==> config.mk <==
export PLATFORM = asap7
export DESIGN_NAME = uart_word_loader
export DESIGN_NICKNAME = d
export VERILOG_FILES = /design/src/rtl/uart_loader_pkg.sv /design/src/rtl/uart_byte_packer.sv /design/src/rtl/uart_word_loader.sv
export SDC_FILE = /design/constraint.sdc
export NUM_CORES = 1
export LEC_CHECK = 0
export BUFFER_PORTS_ARGS = -buffer_cell BUFx2_ASAP7_75t_R
export CORE_ASPECT_RATIO = 0.7
export CORE_MARGIN = 1.2
export CORE_UTILIZATION = 50
export CORNER = TC
export CTS_CLUSTER_DIAMETER = 30
export DETAILED_ROUTE_END_ITERATION = 10
export PLACE_DENSITY = 0.77
export SYNTH_ARGS = -nofsm -noshare
export SYNTH_HDL_FRONTEND = slang
export SYNTH_SLANG_ARGS = --single-unit
==> constraint.sdc <==
# times in ps, capacitances in fF
create_clock -name clk -period 400 [get_ports clk]
set_input_delay 60 -clock clk [delete_from_list [all_inputs] [get_ports clk]]
set_output_delay 60 -clock clk [all_outputs]
set_load 1 [all_outputs]
==> src/rtl/uart_loader_pkg.sv <==
// Shared types and constants for the UART boot loader.
// The checksum states exist only when UART_LOADER_CHECKSUM_EN is defined.
package uart_loader_pkg;

    typedef enum logic [3:0] {
        S_IDLE,
        S_HDR_REQ,
        S_HDR_WAIT,
        S_DAT_REQ,
        S_DAT_WAIT,
        S_WRITE,
`ifdef UART_LOADER_CHECKSUM_EN
        S_CSUM_REQ,
        S_CSUM_WAIT,
`endif
        S_ACK_REQ,
        S_ACK_WAIT,
        S_DONE
    } state_t;

    localparam logic [7:0] ACK_BYTE = 8'hAA;
    localparam logic [7:0] NAK_BYTE = 8'h55;
    localparam logic       RORS_RX  = 1'b1;
    localparam logic       RORS_TX  = 1'b0;

endpackage

==> src/rtl/uart_byte_packer.sv <==
// Packs received bytes into a little-endian 32-bit word; word shows the
// assembled value including the byte arriving this cycle.
module uart_byte_packer (
    input  logic        clk,
    input  logic        rst,
    input  logic        clear,
    input  logic        byte_vld,
    input  logic [7:0]  byte_in,
    output logic [31:0] word,
    output logic        word_valid
);

    logic [1:0]  idx;
    logic [31:0] word_q;

    // Bypass the incoming byte so the full word is usable on the 4th byte's cycle.
    always_comb begin
        word = word_q;
        if (byte_vld)
            word[{idx, 3'b000} +: 8] = byte_in;
    end

    assign word_valid = byte_vld && (idx == 2'd3);

    always_ff @(posedge clk or posedge rst) begin
        if (rst) begin
            idx    <= '0;
            word_q <= '0;
        end else if (clear) begin
            idx    <= '0;
            word_q <= '0;
        end else if (byte_vld) begin
            idx    <= idx + 2'd1;
            word_q <= word;
        end
    end

endmodule

==> src/rtl/uart_word_loader.sv <==
// Boot loader: receives a length-prefixed image over uart_unit, writes words to
// instruction memory and answers ACK/NAK. Optional checksum: UART_LOADER_CHECKSUM_EN.
module uart_word_loader
    import uart_loader_pkg::*;
#(
    parameter int                ADDR_W    = 10,
    parameter logic [ADDR_W-1:0] BASE_ADDR = '0
) (
    input  logic              clk,
    input  logic              rst,
    input  logic              start,
    output logic              uart_go,
    output logic              rors,
    output logic [7:0]        txdata,
    input  logic [7:0]        rxdata,
    input  logic              uart_done,
    output logic              mem_we,
    output logic [ADDR_W-1:0] mem_addr,
    output logic [31:0]       mem_wdata,
    output logic              busy,
    output logic              load_done,
    output logic              load_err
);

    localparam logic [32:0]   CAP     = 33'd1 << ADDR_W;
    localparam logic [ADDR_W:0] ONE   = (ADDR_W+1)'(1);
`ifdef UART_LOADER_CHECKSUM_EN
    localparam state_t        PAY_END = S_CSUM_REQ;
`else
    localparam state_t        PAY_END = S_ACK_REQ;
`endif

    state_t            state, nxt;
    logic [ADDR_W:0]   cnt;
    logic [ADDR_W:0]   nwords;
    logic              nak;
    logic              rx_vld;
    logic [31:0]       word;
    logic              word_valid;
    logic              hdr_big;
`ifdef UART_LOADER_CHECKSUM_EN
    logic [7:0]        csum;
`endif

    assign rx_vld  = uart_done && (state == S_HDR_WAIT || state == S_DAT_WAIT);
    assign hdr_big = {1'b0, word} > CAP;

    uart_byte_packer u_packer (
        .clk        (clk),
        .rst        (rst),
        .clear      (state == S_IDLE),
        .byte_vld   (rx_vld),
        .byte_in    (rxdata),
        .word       (word),
        .word_valid (word_valid)
    );

    always_ff @(posedge clk or posedge rst) begin
        if (rst) state <= S_IDLE;
        else     state <= nxt;
    end

    always_comb begin
        nxt       = state;
        uart_go   = 1'b0;
        rors      = 1'b0;
        txdata    = '0;
        mem_we    = 1'b0;
        mem_addr  = '0;
        mem_wdata = '0;
        busy      = (state != S_IDLE);
        load_done = 1'b0;
        load_err  = 1'b0;
        case (state)
            S_IDLE:     if (start) nxt = S_HDR_REQ;
            S_HDR_REQ: begin
                uart_go = 1'b1;
                rors    = RORS_RX;
                nxt     = S_HDR_WAIT;
            end
            S_HDR_WAIT: begin
                if (word_valid) begin
                    if (word == '0)   nxt = PAY_END;
                    else if (hdr_big) nxt = S_ACK_REQ;
                    else              nxt = S_DAT_REQ;
                end else if (uart_done) begin
                    nxt = S_HDR_REQ;
                end
            end
            S_DAT_REQ: begin
                uart_go = 1'b1;
                rors    = RORS_RX;
                nxt     = S_DAT_WAIT;
            end
            S_DAT_WAIT: begin
                if (word_valid)     nxt = S_WRITE;
                else if (uart_done) nxt = S_DAT_REQ;
            end
            S_WRITE: begin
                mem_we    = 1'b1;
                mem_addr  = BASE_ADDR + cnt[ADDR_W-1:0];
                mem_wdata = word;
                nxt       = (cnt + ONE == nwords) ? PAY_END : S_DAT_REQ;
            end
`ifdef UART_LOADER_CHECKSUM_EN
            S_CSUM_REQ: begin
                uart_go = 1'b1;
                rors    = RORS_RX;
                nxt     = S_CSUM_WAIT;
            end
            S_CSUM_WAIT: if (uart_done) nxt = S_ACK_REQ;
`endif
            S_ACK_REQ: begin
                uart_go = 1'b1;
                rors    = RORS_TX;
                txdata  = nak ? NAK_BYTE : ACK_BYTE;
                nxt     = S_ACK_WAIT;
            end
            S_ACK_WAIT: begin
                txdata = nak ? NAK_BYTE : ACK_BYTE;
                if (uart_done) nxt = S_DONE;
            end
            S_DONE: begin
                load_done = 1'b1;
                load_err  = nak;
                nxt       = S_IDLE;
            end
            default: nxt = S_IDLE;
        endcase
    end

    // Per-load bookkeeping; only the accepted start clears it.
    always_ff @(posedge clk or posedge rst) begin
        if (rst) begin
            cnt    <= '0;
            nwords <= '0;
            nak    <= 1'b0;
`ifdef UART_LOADER_CHECKSUM_EN
            csum   <= '0;
`endif
        end else begin
            case (state)
                S_IDLE: if (start) begin
                    cnt  <= '0;
                    nak  <= 1'b0;
`ifdef UART_LOADER_CHECKSUM_EN
                    csum <= '0;
`endif
                end
                S_HDR_WAIT: if (word_valid) begin
                    nwords <= word[ADDR_W:0];
                    if (hdr_big) nak <= 1'b1;
                end
`ifdef UART_LOADER_CHECKSUM_EN
                S_DAT_WAIT:  if (uart_done) csum <= csum ^ rxdata;
                S_CSUM_WAIT: if (uart_done && rxdata != csum) nak <= 1'b1;
`endif
                S_WRITE: cnt <= cnt + ONE;
                default: ;
            endcase
        end
    end

endmodule

==> impl_results.html, run 1 <==
<table>
<tr><th>Metric</th><th>Value</th></tr>
<tr><th colspan="2">Clock network</th></tr>
<tr><td>Sink Count</td><td>61</td></tr>
<tr><td>TritonCTS clock tree</td><td>built</td></tr>
<tr><td>CTS Buffer Depth</td><td>2</td></tr>
<tr><td>Htree depth</td><td>3</td></tr>
<tr><td>Clock transition at the register clock pins on the worst setup and hold paths after CTS</td><td>22 ps</td></tr>
<tr><td>Latest clock arrival within the worst-skew pair</td><td>roughly 64 ps</td></tr>
<tr><td>Clock buffers created by TritonCTS</td><td>9</td></tr>
<tr><td>Buffer type at the clock tree root</td><td>BUFx4_ASAP7_75t_R</td></tr>
<tr><th colspan="2">Die</th></tr>
<tr><td>Vertical die dimension</td><td>~12 um</td></tr>
<tr><td>Initial standard-cell utilization of the core</td><td>0.5203</td></tr>
<tr><td>Width of the die</td><td>15.56 um</td></tr>
<tr><td>Count of pins on the block boundary</td><td>68</td></tr>
<tr><td>Die ar.</td><td>180.6 sq um</td></tr>
<tr><td>Core Rows</td><td>33</td></tr>
<tr><td>Placeable Area</td><td>116.4 sq um</td></tr>
<tr><th colspan="2">Routing</th></tr>
<tr><td>First-pass iteration count of the detailed router</td><td>4</td></tr>
<tr><td>Mean number of vias per cell</td><td>7.435</td></tr>
<tr><td>First-iteration detailed-routing DRC count</td><td>154</td></tr>
<tr><td>Detailed-route wire length</td><td>1.379 mm</td></tr>
<tr><td>DR vias</td><td>roughly 5000</td></tr>
<tr><td>M3 WL</td><td>slightly above 600 um</td></tr>
<tr><td>Residual antenna-violating net count after detailed routing</td><td>0</td></tr>
<tr><td>Routed length per instance</td><td>2.077 um</td></tr>
<tr><td>Post-route M2 wirelength</td><td>548 um</td></tr>
<tr><td>Total M4 wirelength after detailed routing</td><td>around 170 um</td></tr>
<tr><td>Number of remaining DRC errors</td><td>0</td></tr>
<tr><th colspan="2">Placement</th></tr>
<tr><td>Placer Congestion</td><td>~0.60</td></tr>
<tr><td>Cell Area, Placed</td><td>between 60 and 70 sq um</td></tr>
<tr><td>Detailed placer's ending HPWL</td><td>995.4 um</td></tr>
<tr><td>Buffers on Ports</td><td>67</td></tr>
<tr><td>Dpl ws</td><td>20.90 ps</td></tr>
<tr><td>Placed cell count</td><td>637</td></tr>
<tr><th colspan="2">STA</th></tr>
<tr><td>Min setup slack post-route</td><td>5.439 ps</td></tr>
<tr><td>RSZ-0062 raised after global routing</td><td>true</td></tr>
<tr><td>Transition time at the pin with the least slew margin</td><td>around 170 ps</td></tr>
<tr><td>Final setup viols</td><td>0</td></tr>
<tr><td>Final critical path time including I/O delays and setup</td><td>394.6 ps</td></tr>
<tr><td>Worst slew margin relative to its limit</td><td>0.4582</td></tr>
<tr><td>Count of final max-slew check failures</td><td>0</td></tr>
<tr><td>Part of the cycle the worst path needs</td><td>0.9864</td></tr>
<tr><td>Hold violation count in the final report</td><td>0</td></tr>
<tr><td>FMAX</td><td>2534 MHz</td></tr>
<tr><td>Post-route clock skew</td><td>approximately 4.7 ps</td></tr>
<tr><th colspan="2">GRT</th></tr>
<tr><td>Wire length of the first global-routing pass</td><td>about 2.2 mm</td></tr>
<tr><td>Via count of the first global-routing pass</td><td>4364</td></tr>
<tr><td>Largest net degree at the start of global routing</td><td>37</td></tr>
<tr><td>Total track usage</td><td>0.09260</td></tr>
<tr><td>Total gr overflow</td><td>0</td></tr>
<tr><th colspan="2">Setup path</th></tr>
<tr><td>Critical path capture point</td><td>mem_wdata[18]</td></tr>
<tr><td>Setup crit end kind</td><td>primary output</td></tr>
<tr><td>FF-to-FF setup slack</td><td>between 40 and 50 ps</td></tr>
<tr><td>Data arrival time of the worst path</td><td>approximately 330 ps</td></tr>
<tr><td>Start of the worst register-to-register path</td><td>cnt[2]</td></tr>
<tr><td>Kind of critical path</td><td>reg2out</td></tr>
<tr><td>Data required, critical path</td><td>340 ps</td></tr>
<tr><td>Maximum net fanout on the critical path</td><td>7</td></tr>
<tr><td>Critical path startpoint</td><td>state[2]</td></tr>
<tr><td>R2R Path End</td><td>state[2]</td></tr>
<tr><td>Setup crit start kind</td><td>flop</td></tr>
<tr><td>Number of cells traversed by the worst register-to-register path</td><td>7</td></tr>
<tr><th colspan="2">Power</th></tr>
<tr><td>Worst-case vdd ir drop</td><td>0.004363 V</td></tr>
<tr><td>Leakage</td><td>around 64 nW</td></tr>
<tr><td>Power per cell area</td><td>around 13000 mW/mm^2</td></tr>
<tr><td>PnR Total Power</td><td>0.9252 mW</td></tr>
<tr><th colspan="2">Synth</th></tr>
<tr><td>Post-synthesis instance total</td><td>roughly 460</td></tr>
<tr><td>Number of unique standard cell types used by synthesis</td><td>30</td></tr>
<tr><td>Largest area contributor in the netlist</td><td>DFFASRHQNx1_ASAP7_75t_R</td></tr>
<tr><td>Most common library cells after synthesis</td><td>DFFASRHQNx1_ASAP7_75t_R, INVx1_ASAP7_75t_R, AO21x1_ASAP7_75t_R</td></tr>
<tr><td>Share of async-settable or async-resettable flops after synthesis</td><td>1.000</td></tr>
<tr><td>Dominant synthesized flop cell</td><td>DFFASRHQNx1_ASAP7_75t_R</td></tr>
<tr><td>Area contributors post-synth</td><td>DFFASRHQNx1_ASAP7_75t_R, AO21x1_ASAP7_75t_R, AND2x2_ASAP7_75t_R</td></tr>
<tr><td>Share of the synthesized area in the top cell type</td><td>0.3817</td></tr>
<tr><td>Library cell with the highest instance count after synthesis</td><td>DFFASRHQNx1_ASAP7_75t_R</td></tr>
<tr><td>Syn_area_per_cell</td><td>0.1308 sq um</td></tr>
<tr><td>FF+latch count, synth</td><td>61</td></tr>
<tr><td>Sequential-to-total area share from yosys stat</td><td>0.3817</td></tr>
<tr><td>Synthesis Warnings</td><td>1</td></tr>
<tr><td>Post-Synthesis Cell Area</td><td>between 60 and 70 sq um</td></tr>
<tr><th colspan="2">Finish</th></tr>
<tr><td>Final standard cell area without fillers</td><td>72.27 sq um</td></tr>
<tr><td>Combined area of the multi-input logic cells</td><td>roughly 33 sq um</td></tr>
<tr><td>Register Area</td><td>23.12 sq um</td></tr>
<tr><td>Area growth from synthesis to final layout</td><td>19.30%</td></tr>
<tr><td>Post-Layout Cell Count</td><td>664</td></tr>
<tr><td>Fraction of layout cells with a size suffix above 1</td><td>0.3930</td></tr>
<tr><td># diodes</td><td>0</td></tr>
<tr><td># fillers</td><td>618</td></tr>
<tr><td>Final net count</td><td>605</td></tr>
<tr><th colspan="2">Job</th></tr>
<tr><td>MaxCap Viol Count</td><td>0</td></tr>
<tr><th colspan="2">Status</th></tr>
<tr><td>Result of the run</td><td>finished clean</td></tr>
<tr><th colspan="2">Hold path</th></tr>
<tr><td>Hold Crit Class</td><td>in2reg</td></tr>
</table>
[area by class of cell]
cell class | count | share of cell area
multi-input combinational | 309 | 0.4501
inverter | 54 | 0.03329
timing repair buffer | 97 | 0.1103
tap | 66 | 0.02663
sequential | 61 | 0.3200
tie | 61 | 0.03692
clock inverter | 3 | 0.003228
clock buffer | 13 | 0.01957
[metal layers]
layer	global-route usage	up-vias	part of all wire
M1	-	1772	-
M2	0.2311	2718	0.40
M3	0.1652	394	0.44
M4	0.03551	53	0.13
M5	0.02378	0	0.032
M6	0	0	0
M7	0	-	0
[metrics by stage]
| stage | setup TNS [ps] | utilization | hold slack, ps |
|---|---|---|---|
| final | 0 | 0.6207 | 11.56 |
| after global routing | -43.69 | 0.6207 | 10.54 |
| after CTS | 0 | 0.6104 | 12.57 |
| after detailed placement | 0 | 0.5917 | 68.00 |
| after global placement | 0 | 0.5917 | 67.01 |
| after floorplan | 0 | - | 56.21 |
[cell usage in the layout, fill, tap and decap left out, drive strengths merged, types with 16 or more instances in the layout]
master and instances:
BUF 110, DFFASRHQN 61, TIEHI 61, INV 57
AO21 46, AND2 39, NOR2 26, OA21 24
AO22 22, XNOR2 19, OAI21 16
[registers in the layout, summed over array words and instances (netlist names)]
name	count
nwords	11
state	4
u_packer.idx	2
cnt	11
nak	1
u_packer.word_q	32
[logic make-up after synthesis]
group,Yosys count,share of synthesized area
and+or+nand+nor,157,0.2419
AOI/OAI and AO/OA,129,0.2294
buffers and inverters,93,0.08761
DFF,61,0.3817
xor gates and xnor gates,22,0.05872
other,1,0.0007220
[critical path, stage by stage (launching register included)]
cell and delay, ps:
DFFASRHQNx1_ASAP7_75t_R 70, XOR2x2_ASAP7_75t_R 51, AND4x2_ASAP7_75t_R 51, BUFx12f_ASAP7_75t_R 25
NOR2x1_ASAP7_75t_R 11, AO21x1_ASAP7_75t_R 24, AND2x2_ASAP7_75t_R 19, BUFx2_ASAP7_75t_R 19
[power by group]
group          switching, mW  total [mW]  internal [mW]
combinational          0.283       0.544          0.261
sequential            0.0361       0.247          0.211
clock                 0.0692       0.134         0.0649
total                  0.388       0.925          0.537
[worst min-delay path by stage]
stage | start | to | slack (ps) | cells past startpoint
finish | start | nak | 12 | 2
global route | start | nak | 11 | 2
CTS | start | nak | 13 | 2
detailed placement | cnt[10] | cnt[10] | 68 | 1
global placement | cnt[10] | cnt[10] | 67 | 1
floorplan | start | nak | 56 | 1
[timing repair]
| item | CTS | global route |
|---|---|---|
| hold buffers | 0 | 0 |
| resized for setup | 7 | 22 |
| setup buffers | 3 | 4 |
| hold endpoints to repair | 0 | 0 |
| setup endpoints to repair | 29 | 35 |
| cloned | 1 | 3 |
| pin swaps | 3 | 5 |
Note: power is estimated with default switching activity, not from simulation.
==> run 2, diff against run 1 <==
--- a/config.mk
+++ b/config.mk
@@ -6,7 +6,7 @@
 export NUM_CORES = 1
 export LEC_CHECK = 0
 export BUFFER_PORTS_ARGS = -buffer_cell BUFx2_ASAP7_75t_R
-export CORE_ASPECT_RATIO = 0.7
+export CORE_ASPECT_RATIO = 0.5
 export CORE_MARGIN = 1.2
 export CORE_UTILIZATION = 50
 export CORNER = TC
==> run 2 against run 1 <==
The flow now finishes with violations (negative setup slack). Via count down 4.0%. Global-route usage down 0.42 points. Count of clock-buffer cells in the layout down 1. Fmax down 3.4%. Power up 1.7%. Combinational power up 0.9%. Sequential power about the same. Die area up 1.3%. Worst setup slack worse by 14 ps. Routed wire length down 5.1%. First-iteration DRC count down 36%. Non-clock buffer count unchanged. Critical path type unchanged. Critical endpoint unchanged. Highest routed layer unchanged.
==> impl_results.html, run 2 (synthesis gave the netlist of run 1 again) <==
<table>
<tr><th>Metric</th><th>Value</th></tr>
<tr><th colspan="2">Hold path</th></tr>
<tr><td>Hold EP</td><td>nak (unchanged)</td></tr>
<tr><td>Hold Crit Class</td><td>in2reg (unchanged)</td></tr>
<tr><td>Worst hold path startpoint</td><td>start (unchanged)</td></tr>
<tr><td>Hold Crit Depth</td><td>2 (unchanged)</td></tr>
<tr><th colspan="2">Clock network</th></tr>
<tr><td>Latest clock arrival within the worst-skew pair</td><td>62 ps (was 64 ps)</td></tr>
<tr><td>TritonCTS clock tree</td><td>built (unchanged)</td></tr>
<tr><td>Clock buffers created by TritonCTS</td><td>9 (unchanged)</td></tr>
<tr><td>Htree depth</td><td>3 (unchanged)</td></tr>
<tr><td>Sink Count</td><td>61 (unchanged)</td></tr>
<tr><td>Clock transition at the register clock pins on the worst setup and hold paths after CTS</td><td>22 ps (about the same)</td></tr>
<tr><td>CTS Buffer Depth</td><td>2 (unchanged)</td></tr>
<tr><td>Buffer type at the clock tree root</td><td>BUFx4_ASAP7_75t_R (unchanged)</td></tr>
<tr><th colspan="2">STA</th></tr>
<tr><td>Count of final max-slew check failures</td><td>0 (unchanged)</td></tr>
<tr><td>Final setup viols</td><td>19 (was 0)</td></tr>
<tr><td>FMAX</td><td>2448 MHz (was 2534 MHz)</td></tr>
<tr><td>Worst hold margin</td><td>13.88 ps (was 11.56 ps)</td></tr>
<tr><td>Hold violation count in the final report</td><td>0 (unchanged)</td></tr>
<tr><td>Final critical path time including I/O delays and setup</td><td>408.4 ps (was 394.6 ps)</td></tr>
<tr><td>Part of the cycle the worst path needs</td><td>1.021 (was 0.9864)</td></tr>
<tr><td>RSZ-0062 raised after global routing</td><td>true (unchanged)</td></tr>
<tr><td>Transition time at the pin with the least slew margin</td><td>273.2 ps (was 173.4 ps)</td></tr>
<tr><td>Post-route clock skew</td><td>3.685 ps (was 4.698 ps)</td></tr>
<tr><td>Min setup slack post-route</td><td>-8.443 ps (was 5.439 ps)</td></tr>
<tr><td>Worst slew margin relative to its limit</td><td>0.1464 (was 0.4582)</td></tr>
<tr><th colspan="2">Power</th></tr>
<tr><td>Worst-case vdd ir drop</td><td>0.004369 V (was 0.004363 V)</td></tr>
<tr><td>Power per cell area</td><td>13010 mW/mm^2 (was 12800 mW/mm^2)</td></tr>
<tr><td>Leakage</td><td>64.70 nW (was 63.74 nW)</td></tr>
<tr><th colspan="2">Routing</th></tr>
<tr><td>First-iteration detailed-routing DRC count</td><td>99 (was 154)</td></tr>
<tr><td>Detailed-route wire length</td><td>1.309 mm (was 1.379 mm)</td></tr>
<tr><td>Number of remaining DRC errors</td><td>0 (unchanged)</td></tr>
<tr><td>DR vias</td><td>4739 (was 4937)</td></tr>
<tr><td>Mean number of vias per cell</td><td>7.257 (was 7.435)</td></tr>
<tr><td>First-pass iteration count of the detailed router</td><td>4 (unchanged)</td></tr>
<tr><td>Residual antenna-violating net count after detailed routing</td><td>0 (unchanged)</td></tr>
<tr><td>Routed length per instance</td><td>2.005 um (was 2.077 um)</td></tr>
<tr><th colspan="2">Setup path</th></tr>
<tr><td>Data required, critical path</td><td>340 ps (about the same)</td></tr>
<tr><td>Setup crit end kind</td><td>primary output (unchanged)</td></tr>
<tr><td>FF-to-FF setup slack</td><td>36 ps (was 42 ps)</td></tr>
<tr><td>Maximum net fanout on the critical path</td><td>7 (unchanged)</td></tr>
<tr><td>Start of the worst register-to-register path</td><td>state[2] (was cnt[2])</td></tr>
<tr><td>Number of cells traversed by the worst register-to-register path</td><td>9 (was 7)</td></tr>
<tr><td>R2R Path End</td><td>nak (was state[2])</td></tr>
<tr><td>Data arrival time of the worst path</td><td>348 ps (was 335 ps)</td></tr>
<tr><td>Kind of critical path</td><td>reg2out (unchanged)</td></tr>
<tr><td>Setup crit start kind</td><td>flop (unchanged)</td></tr>
<tr><th colspan="2">Finish</th></tr>
<tr><td>Post-Layout Cell Count</td><td>653 (was 664)</td></tr>
<tr><td>Area growth from synthesis to final layout</td><td>19.47% (was 19.30%)</td></tr>
<tr><td>Final cell utilization of the core</td><td>0.6177 (was 0.6207)</td></tr>
<tr><td>Largest registers</td><td>u_packer.word_q: 32 flops, cnt: 11 flops, nwords: 11 flops (unchanged)</td></tr>
<tr><td>Commonest cells after routing, fill and taps aside</td><td>DFFASRHQNx1_ASAP7_75t_R, TIEHIx1_ASAP7_75t_R, BUFx2_ASAP7_75t_R (was BUFx2_ASAP7_75t_R, DFFASRHQNx1_ASAP7_75t_R, TIEHIx1_ASAP7_75t_R)</td></tr>
<tr><td>Reg with most FFs</td><td>u_packer.word_q (unchanged)</td></tr>
<tr><td># diodes</td><td>0 (unchanged)</td></tr>
<tr><td>Fraction of layout cells with a size suffix above 1</td><td>0.3970 (was 0.3930)</td></tr>
<tr><td>Final net count</td><td>604 (was 605)</td></tr>
<tr><td>Max FFs per register</td><td>32 (unchanged)</td></tr>
<tr><th colspan="2">Die</th></tr>
<tr><td>Width of the die</td><td>17.97 um (was 15.56 um)</td></tr>
<tr><td>Vertical die dimension</td><td>10.18 um (was 11.61 um)</td></tr>
<tr><td>Count of pins on the block boundary</td><td>68 (unchanged)</td></tr>
<tr><td>Placeable Area</td><td>117.2 sq um (was 116.4 sq um)</td></tr>
<tr><td>Die ar.</td><td>182.9 sq um (was 180.6 sq um)</td></tr>
<tr><td>Core Rows</td><td>28 (was 33)</td></tr>
<tr><td>Initial standard-cell utilization of the core</td><td>0.5170 (was 0.5203)</td></tr>
<tr><th colspan="2">GRT</th></tr>
<tr><td>Total track usage</td><td>0.08845 (was 0.09260)</td></tr>
<tr><td>Largest net degree at the start of global routing</td><td>62 (was 37)</td></tr>
<tr><td>Total gr overflow</td><td>0 (unchanged)</td></tr>
<tr><td>Via count of the first global-routing pass</td><td>4237 (was 4364)</td></tr>
<tr><td>Wire length of the first global-routing pass</td><td>2.073 mm (was 2.177 mm)</td></tr>
<tr><th colspan="2">Status</th></tr>
<tr><td>Result of the run</td><td>finished with violations (was finished clean)</td></tr>
<tr><td>Violated checks</td><td>negative setup slack</td></tr>
<tr><th colspan="2">Placement</th></tr>
<tr><td>Detailed placer's ending HPWL</td><td>924.1 um (was 995.4 um)</td></tr>
<tr><td>Placed cell count</td><td>626 (was 637)</td></tr>
<tr><td>Buffers on Ports</td><td>67 (unchanged)</td></tr>
<tr><td>Placer Congestion</td><td>0.5701 (was 0.5968)</td></tr>
<tr><th colspan="2">Job</th></tr>
<tr><td>MaxCap Viol Count</td><td>0 (unchanged)</td></tr>
</table>
==> run 2: metrics by stage <==
stage	area [sq um]	total power, mW	TNS, ps	worst slack, ps
after floorplan	63.20	0.6913	0	45.18
after global placement	68.57	0.7563	0	32.85
after detailed placement	68.57	0.7611	0	28.57
after CTS	71.19	0.9176	-113.2	-7.623
after global routing	72.38	0.9770	-340.7	-17.35
final	72.38	0.9413	-97.03	-8.443
==> run 2: how the worst max path moves through the flow <==
stage / startpoint / slack, ps / to / cells past startpoint
final: state[2] / -8 / mem_wdata[18] / 8
after global routing: state[2] / -17 / mem_wdata[18] / 8
after CTS: state[2] / -8 / mem_wdata[21] / 8
after detailed placement: uart_done / 29 / mem_wdata[15] / 10
after global placement: uart_done / 33 / mem_wdata[11] / 10
after floorplan: cnt[4] / 45 / state[2] / 8
==> run 2: critical path, cell delays in order (launching register included) <==
cell and delay, ps:
DFFASRHQNx1_ASAP7_75t_R 68, XOR2x2_ASAP7_75t_R 49, BUFx3_ASAP7_75t_R 23, AND4x2_ASAP7_75t_R 44
BUFx6f_ASAP7_75t_R 26, NOR2x1_ASAP7_75t_R 11, AO21x1_ASAP7_75t_R 25, AND2x2_ASAP7_75t_R 20
BUFx3_ASAP7_75t_R 17
==> run 2: repair_timing <==
action / CTS / global route
setup endpoints to repair: 24 / 35
cloned: 2 / 1
setup buffers: 3 / 5
gates resized for setup: 19 / 16
pin swaps: 3 / 1
hold buffers: 0 / 0
==> run 2: per-layer routing <==
metal  vias to the layer above  GRT usage  wire (um)
M5                           0    0.02062         44
M3                         337     0.1753        625
M7                           -          0          0
M2                        2577     0.2084        501
M1                        1768          -          -
M6                           0          0          0
M4                          57    0.02536        137
==> run 2: power breakdown <==
group / internal [mW] / leakage (nW) / total [mW] / switching (mW)
sequential: 0.211 / 9.49 / 0.249 / 0.0375
combinational: 0.266 / 52.9 / 0.549 / 0.283
clock: 0.0739 / 2.31 / 0.144 / 0.0699
total: 0.551 / 64.7 / 0.941 / 0.390
==> run 2: cell type report <==
class	count	area (sq um)
fillers	644	44.79
multi-input cells	308	32.66
flip-flops and latches	61	23.12
repair buffers	97	8.063
tie cells	61	2.668
inverters	54	2.391
well taps	56	1.633
clock buffers	12	1.502
clock inverters	4	0.3353
==> run 3, diff against run 2 <==
--- a/config.mk
+++ b/config.mk
@@ -5,6 +5,7 @@
 export SDC_FILE = /design/constraint.sdc
 export NUM_CORES = 1
 export LEC_CHECK = 0
+export ABC_AREA = 1
 export BUFFER_PORTS_ARGS = -buffer_cell BUFx2_ASAP7_75t_R
 export CORE_ASPECT_RATIO = 0.5
 export CORE_MARGIN = 1.2
@@ -12,7 +13,7 @@
 export CORNER = TC
 export CTS_CLUSTER_DIAMETER = 30
 export DETAILED_ROUTE_END_ITERATION = 10
-export PLACE_DENSITY = 0.77
+export PLACE_DENSITY = 0.76
 export SYNTH_ARGS = -nofsm -noshare
 export SYNTH_HDL_FRONTEND = slang
 export SYNTH_SLANG_ARGS = --single-unit
==> run 3 against run 2 <==
The flow still finishes with violations (negative setup slack). Sequential share of layout area down 7.2 points. Final cell count is 26% higher. Combinational power increased by 100%. First-iteration DRC count rose by 47%. Critical endpoint is now mem_wdata[12]. Highest routed layer unchanged.
==> impl_results.html, run 3 <==
<table>
<tr><th>Metric</th><th>Value</th></tr>
<tr><th colspan="2">Clock network</th></tr>
<tr><td>Latest clock arrival within the worst-skew pair</td><td>63 ps (was 62 ps)</td></tr>
<tr><td>Clock buffers created by TritonCTS</td><td>9 (unchanged)</td></tr>
<tr><td>Sink Count</td><td>61 (unchanged)</td></tr>
<tr><td>Clock transition at the register clock pins on the worst setup and hold paths after CTS</td><td>23 ps (was 22 ps)</td></tr>
<tr><td>Buffer type at the clock tree root</td><td>BUFx4_ASAP7_75t_R (unchanged)</td></tr>
<tr><td>TritonCTS clock tree</td><td>built (unchanged)</td></tr>
<tr><td>CTS Buffer Depth</td><td>2 (unchanged)</td></tr>
<tr><td>Htree depth</td><td>3 (unchanged)</td></tr>
<tr><th colspan="2">Routing</th></tr>
<tr><td>M3 WL</td><td>855 um (was 625 um)</td></tr>
<tr><td>Number of remaining DRC errors</td><td>0 (unchanged)</td></tr>
<tr><td>DR vias</td><td>5697 (was 4739)</td></tr>
<tr><td>First-iteration detailed-routing DRC count</td><td>146 (was 99)</td></tr>
<tr><td>Post-route M2 wirelength</td><td>656 um (was 501 um)</td></tr>
<tr><td>Detailed-route wire length</td><td>1.754 mm (was 1.309 mm)</td></tr>
<tr><td>Mean number of vias per cell</td><td>6.948 (was 7.257)</td></tr>
<tr><td>Total M4 wirelength after detailed routing</td><td>198 um (was 137 um)</td></tr>
<tr><td>Routed length per instance</td><td>2.139 um (was 2.005 um)</td></tr>
<tr><td>Residual antenna-violating net count after detailed routing</td><td>0 (unchanged)</td></tr>
<tr><td>First-pass iteration count of the detailed router</td><td>5 (was 4)</td></tr>
<tr><th colspan="2">STA</th></tr>
<tr><td>Hold violation count in the final report</td><td>0 (unchanged)</td></tr>
<tr><td>Setup TNS Final</td><td>-633.5 ps (was -97.03 ps)</td></tr>
<tr><td>Count of final max-slew check failures</td><td>0 (unchanged)</td></tr>
<tr><td>Post-route clock skew</td><td>4.226 ps (was 3.685 ps)</td></tr>
<tr><td>Part of the cycle the worst path needs</td><td>1.070 (was 1.021)</td></tr>
<tr><td>Worst slew margin relative to its limit</td><td>0.3638 (was 0.1464)</td></tr>
<tr><td>Transition time at the pin with the least slew margin</td><td>203.6 ps (was 273.2 ps)</td></tr>
<tr><td>Final critical path time including I/O delays and setup</td><td>428.0 ps (was 408.4 ps)</td></tr>
<tr><td>RSZ-0062 raised after global routing</td><td>true (unchanged)</td></tr>
<tr><td>Min setup slack post-route</td><td>-27.97 ps (was -8.443 ps)</td></tr>
<tr><td>Final setup viols</td><td>35 (was 19)</td></tr>
<tr><td>FMAX</td><td>2337 MHz (was 2448 MHz)</td></tr>
<tr><th colspan="2">GRT</th></tr>
<tr><td>Largest net degree at the start of global routing</td><td>62 (unchanged)</td></tr>
<tr><td>Total gr overflow</td><td>0 (unchanged)</td></tr>
<tr><td>Total track usage</td><td>0.09629 (was 0.08845)</td></tr>
<tr><td>Via count of the first global-routing pass</td><td>4925 (was 4237)</td></tr>
<tr><td>Wire length of the first global-routing pass</td><td>2.478 mm (was 2.073 mm)</td></tr>
<tr><th colspan="2">Synth</th></tr>
<tr><td>Most common library cells after synthesis</td><td>NOR2x1_ASAP7_75t_R, DFFASRHQNx1_ASAP7_75t_R, OAI21x1_ASAP7_75t_R (was DFFASRHQNx1_ASAP7_75t_R, INVx1_ASAP7_75t_R, AO21x1_ASAP7_75t_R)</td></tr>
<tr><td>Synthesis Warnings</td><td>1 (unchanged)</td></tr>
<tr><td>Post-synthesis instance total</td><td>516 (was 463)</td></tr>
<tr><td>Largest area contributor in the netlist</td><td>DFFASRHQNx1_ASAP7_75t_R (unchanged)</td></tr>
<tr><td>Post-Synthesis Cell Area</td><td>68.70 sq um (was 60.58 sq um)</td></tr>
<tr><td>Share of async-settable or async-resettable flops after synthesis</td><td>1.000 (unchanged)</td></tr>
<tr><td>Number of unique standard cell types used by synthesis</td><td>28 (was 30)</td></tr>
<tr><td>Library cell with the highest instance count after synthesis</td><td>NOR2x1_ASAP7_75t_R (was DFFASRHQNx1_ASAP7_75t_R)</td></tr>
<tr><td>Sequential-to-total area share from yosys stat</td><td>0.3366 (was 0.3817)</td></tr>
<tr><td>Area contributors post-synth</td><td>DFFASRHQNx1_ASAP7_75t_R, NOR2x1_ASAP7_75t_R, OAI21x1_ASAP7_75t_R (was DFFASRHQNx1_ASAP7_75t_R, AO21x1_ASAP7_75t_R, AND2x2_ASAP7_75t_R)</td></tr>
<tr><td>Syn_area_per_cell</td><td>0.1331 sq um (was 0.1308 sq um)</td></tr>
<tr><td>Share of the synthesized area in the top cell type</td><td>0.3366 (was 0.3817)</td></tr>
<tr><td>Dominant synthesized flop cell</td><td>DFFASRHQNx1_ASAP7_75t_R (unchanged)</td></tr>
<tr><td>FF+latch count, synth</td><td>61 (unchanged)</td></tr>
<tr><th colspan="2">Hold path</th></tr>
<tr><td>Hold Crit Class</td><td>in2reg (unchanged)</td></tr>
<tr><td>Worst hold path startpoint</td><td>rxdata[6] (was start)</td></tr>
<tr><td>Hold Crit Depth</td><td>3 (was 2)</td></tr>
<tr><td>Hold EP</td><td>u_packer.word_q[14] (was nak)</td></tr>
<tr><th colspan="2">Setup path</th></tr>
<tr><td>Kind of critical path</td><td>reg2out (unchanged)</td></tr>
<tr><td>Setup crit end kind</td><td>primary output (unchanged)</td></tr>
<tr><td>Setup crit start kind</td><td>flop (unchanged)</td></tr>
<tr><td>Data required, critical path</td><td>340 ps (about the same)</td></tr>
<tr><td>Number of cells traversed by the worst register-to-register path</td><td>16 (was 9)</td></tr>
<tr><td>R2R Path End</td><td>state[2] (was nak)</td></tr>
<tr><td>Data arrival time of the worst path</td><td>368 ps (was 348 ps)</td></tr>
<tr><td>Maximum net fanout on the critical path</td><td>8 (was 7)</td></tr>
<tr><td>FF-to-FF setup slack</td><td>-16 ps (was 36 ps)</td></tr>
<tr><td>Start of the worst register-to-register path</td><td>state[3] (was state[2])</td></tr>
<tr><th colspan="2">Placement</th></tr>
<tr><td>Placed cell count</td><td>703 (was 626)</td></tr>
<tr><td>Detailed placer's ending HPWL</td><td>1.071 mm (was 924.1 um)</td></tr>
<tr><td>Buffers on Ports</td><td>67 (unchanged)</td></tr>
<tr><td>Cell Area, Placed</td><td>78.13 sq um (was 68.57 sq um)</td></tr>
<tr><td>Placer Congestion</td><td>0.5667 (was 0.5701)</td></tr>
<tr><th colspan="2">Finish</th></tr>
<tr><td>Combined area of the multi-input logic cells</td><td>42.05 sq um (was 32.66 sq um)</td></tr>
<tr><td>Max FFs per register</td><td>32 (unchanged)</td></tr>
<tr><td>Final net count</td><td>767 (was 604)</td></tr>
<tr><td># diodes</td><td>0 (unchanged)</td></tr>
<tr><td>Reg with most FFs</td><td>u_packer.word_q (unchanged)</td></tr>
<tr><td>Largest registers</td><td>u_packer.word_q: 32 flops, cnt: 11 flops, nwords: 11 flops (unchanged)</td></tr>
<tr><td>Fraction of layout cells with a size suffix above 1</td><td>0.3987 (was 0.3970)</td></tr>
<tr><td>Commonest cells after routing, fill and taps aside</td><td>BUFx3_ASAP7_75t_R, NOR2x1_ASAP7_75t_R, DFFASRHQNx1_ASAP7_75t_R, TIEHIx1_ASAP7_75t_R, OAI21x1_ASAP7_75t_R (was DFFASRHQNx1_ASAP7_75t_R, TIEHIx1_ASAP7_75t_R, BUFx2_ASAP7_75t_R)</td></tr>
<tr><td>Area growth from synthesis to final layout</td><td>36.10% (was 19.47%)</td></tr>
<tr><td>Commonest non-fill, non-tap cell in the layout</td><td>BUFx3_ASAP7_75t_R</td></tr>
<tr><td>Final standard cell area without fillers</td><td>93.50 sq um (was 72.38 sq um)</td></tr>
<tr><td># fillers</td><td>579 (was 644)</td></tr>
<tr><td>Register Area</td><td>23.12 sq um (unchanged)</td></tr>
<tr><td>Post-Layout Cell Count</td><td>820 (was 653)</td></tr>
<tr><th colspan="2">Die</th></tr>
<tr><td>Initial standard-cell utilization of the core</td><td>0.5133 (was 0.5170)</td></tr>
<tr><td>Width of the die</td><td>18.98 um (was 17.97 um)</td></tr>
<tr><td>Placeable Area</td><td>133.8 sq um (was 117.2 sq um)</td></tr>
<tr><td>Core Rows</td><td>30 (was 28)</td></tr>
<tr><td>Vertical die dimension</td><td>10.69 um (was 10.18 um)</td></tr>
<tr><td>Count of pins on the block boundary</td><td>68 (unchanged)</td></tr>
<tr><td>Die ar.</td><td>202.8 sq um (was 182.9 sq um)</td></tr>
<tr><th colspan="2">Status</th></tr>
<tr><td>Result of the run</td><td>finished with violations (unchanged)</td></tr>
<tr><td>Violated checks</td><td>negative setup slack (unchanged)</td></tr>
<tr><th colspan="2">Power</th></tr>
<tr><td>Leakage</td><td>87.67 nW (was 64.70 nW)</td></tr>
<tr><td>Power per cell area</td><td>16450 mW/mm^2 (was 13010 mW/mm^2)</td></tr>
<tr><td>Worst-case vdd ir drop</td><td>0.005824 V (was 0.004369 V)</td></tr>
<tr><th colspan="2">Job</th></tr>
<tr><td>MaxCap Viol Count</td><td>0 (unchanged)</td></tr>
</table>
[run 3: cell types whose count changed after synthesis, moves of 11 or more]
cell,change
OA21x2_ASAP7_75t_R,-15
NOR2x2_ASAP7_75t_R,+11
AND2x2_ASAP7_75t_R,-31
NOR2x1_ASAP7_75t_R,+74
OAI21x1_ASAP7_75t_R,+43
AO22x1_ASAP7_75t_R,-21
NAND2x2_ASAP7_75t_R,+16
AO21x1_ASAP7_75t_R,-37
NAND3x1_ASAP7_75t_R,+24
BUFx2_ASAP7_75t_R,-13
OR2x2_ASAP7_75t_R,-15
AND4x1_ASAP7_75t_R,-14
XNOR2x2_ASAP7_75t_R,-15
NAND2x1_ASAP7_75t_R,+38
[run 3: cell families after synthesis]
logic type             after synthesis  synth area share
XOR/XNOR                            10           0.02334
other                                1         0.0006367
AO/OA/AOI/OAI                      109            0.1821
buffers and inverters               88           0.07980
AND/OR/NAND/NOR                    247            0.3775
flip-flops                          61            0.3366
[run 3: timing repair]
item | in CTS | in global routing
hold buffers | 0 | 0
resized for setup | 56 | 43
hold endpoints to repair | 0 | 0
setup endpoints to repair | 35 | 35
pin swaps | 23 | 33
gates cloned | 5 | 1
setup buffers | 59 | 41
[run 3: worst max path at each step]
| stage | start | endpoint | slack [ps] | cells after the start |
|---|---|---|---|---|
| finish | state[2] | mem_wdata[12] | -28 | 10 |
| global route | state[2] | mem_wdata[4] | -41 | 11 |
| CTS | state[3] | mem_wdata[23] | -24 | 10 |
| detailed placement | state[2] | state[0] | -10 | 14 |
| global placement | state[2] | state[0] | -5 | 14 |
| floorplan | state[2] | state[0] | 1 | 14 |
[run 3: routing by layer]
layer / vias up / GRT usage / share of wire
M3: 414 / 0.1914 / 0.49
M2: 3169 / 0.2324 / 0.37
M1: 2066 / - / -
M7: - / 0 / 0
M6: 0 / 0 / 0
M4: 48 / 0.02421 / 0.11
M5: 0 / 0.01975 / 0.025
[run 3: report_power, final]
part / internal (mW) / total [mW] / switching, mW / leakage [nW]
Sequential: 0.222 / 0.271 / 0.0483 / 9.36
Clock: 0.0764 / 0.147 / 0.0705 / 2.24
Combinational: 0.499 / 1.12 / 0.621 / 76.1
Total: 0.798 / 1.54 / 0.740 / 87.7
[run 3: worst max-delay path, stage by stage, from the launching register on]
cell                     delay, ps
DFFASRHQNx1_ASAP7_75t_R         75
INVx1_ASAP7_75t_R               22
NAND2x1_ASAP7_75t_R             28
NOR2x2_ASAP7_75t_R              17
OAI21x1_ASAP7_75t_R             27
BUFx6f_ASAP7_75t_R              27
BUFx6f_ASAP7_75t_R              23
OAI21x1_ASAP7_75t_R             16
NAND2x2_ASAP7_75t_R             24
NOR2x1_ASAP7_75t_R              18
BUFx3_ASAP7_75t_R               22
[run 3: through the flow]
step	hold WS, ps	util	setup slack (ps)	power [mW]
6_report	27.65	0.6986	-27.97	1.538
5_1_grt	24.05	0.6986	-41.35	1.586
4_1_cts	26.34	0.6514	-23.60	1.392
3_5_place_dp	59.66	0.5838	-9.916	1.087
3_3_place_gp	59.53	0.5838	-5.275	1.079
2_1_floorplan	56.61	-	1.450	0.9688
[run 3: cell type report]
class                           instances  share of cell area
Clock inverter                          2            0.001715
Sequential cell                        61              0.2473
Timing Repair Buffer                  200              0.2079
Tie cell                               61             0.02854
Tap cell                               60             0.01871
Multi-Input combinational cell        366              0.4497
Inverter                               56             0.02854
Clock buffer                           14             0.01762
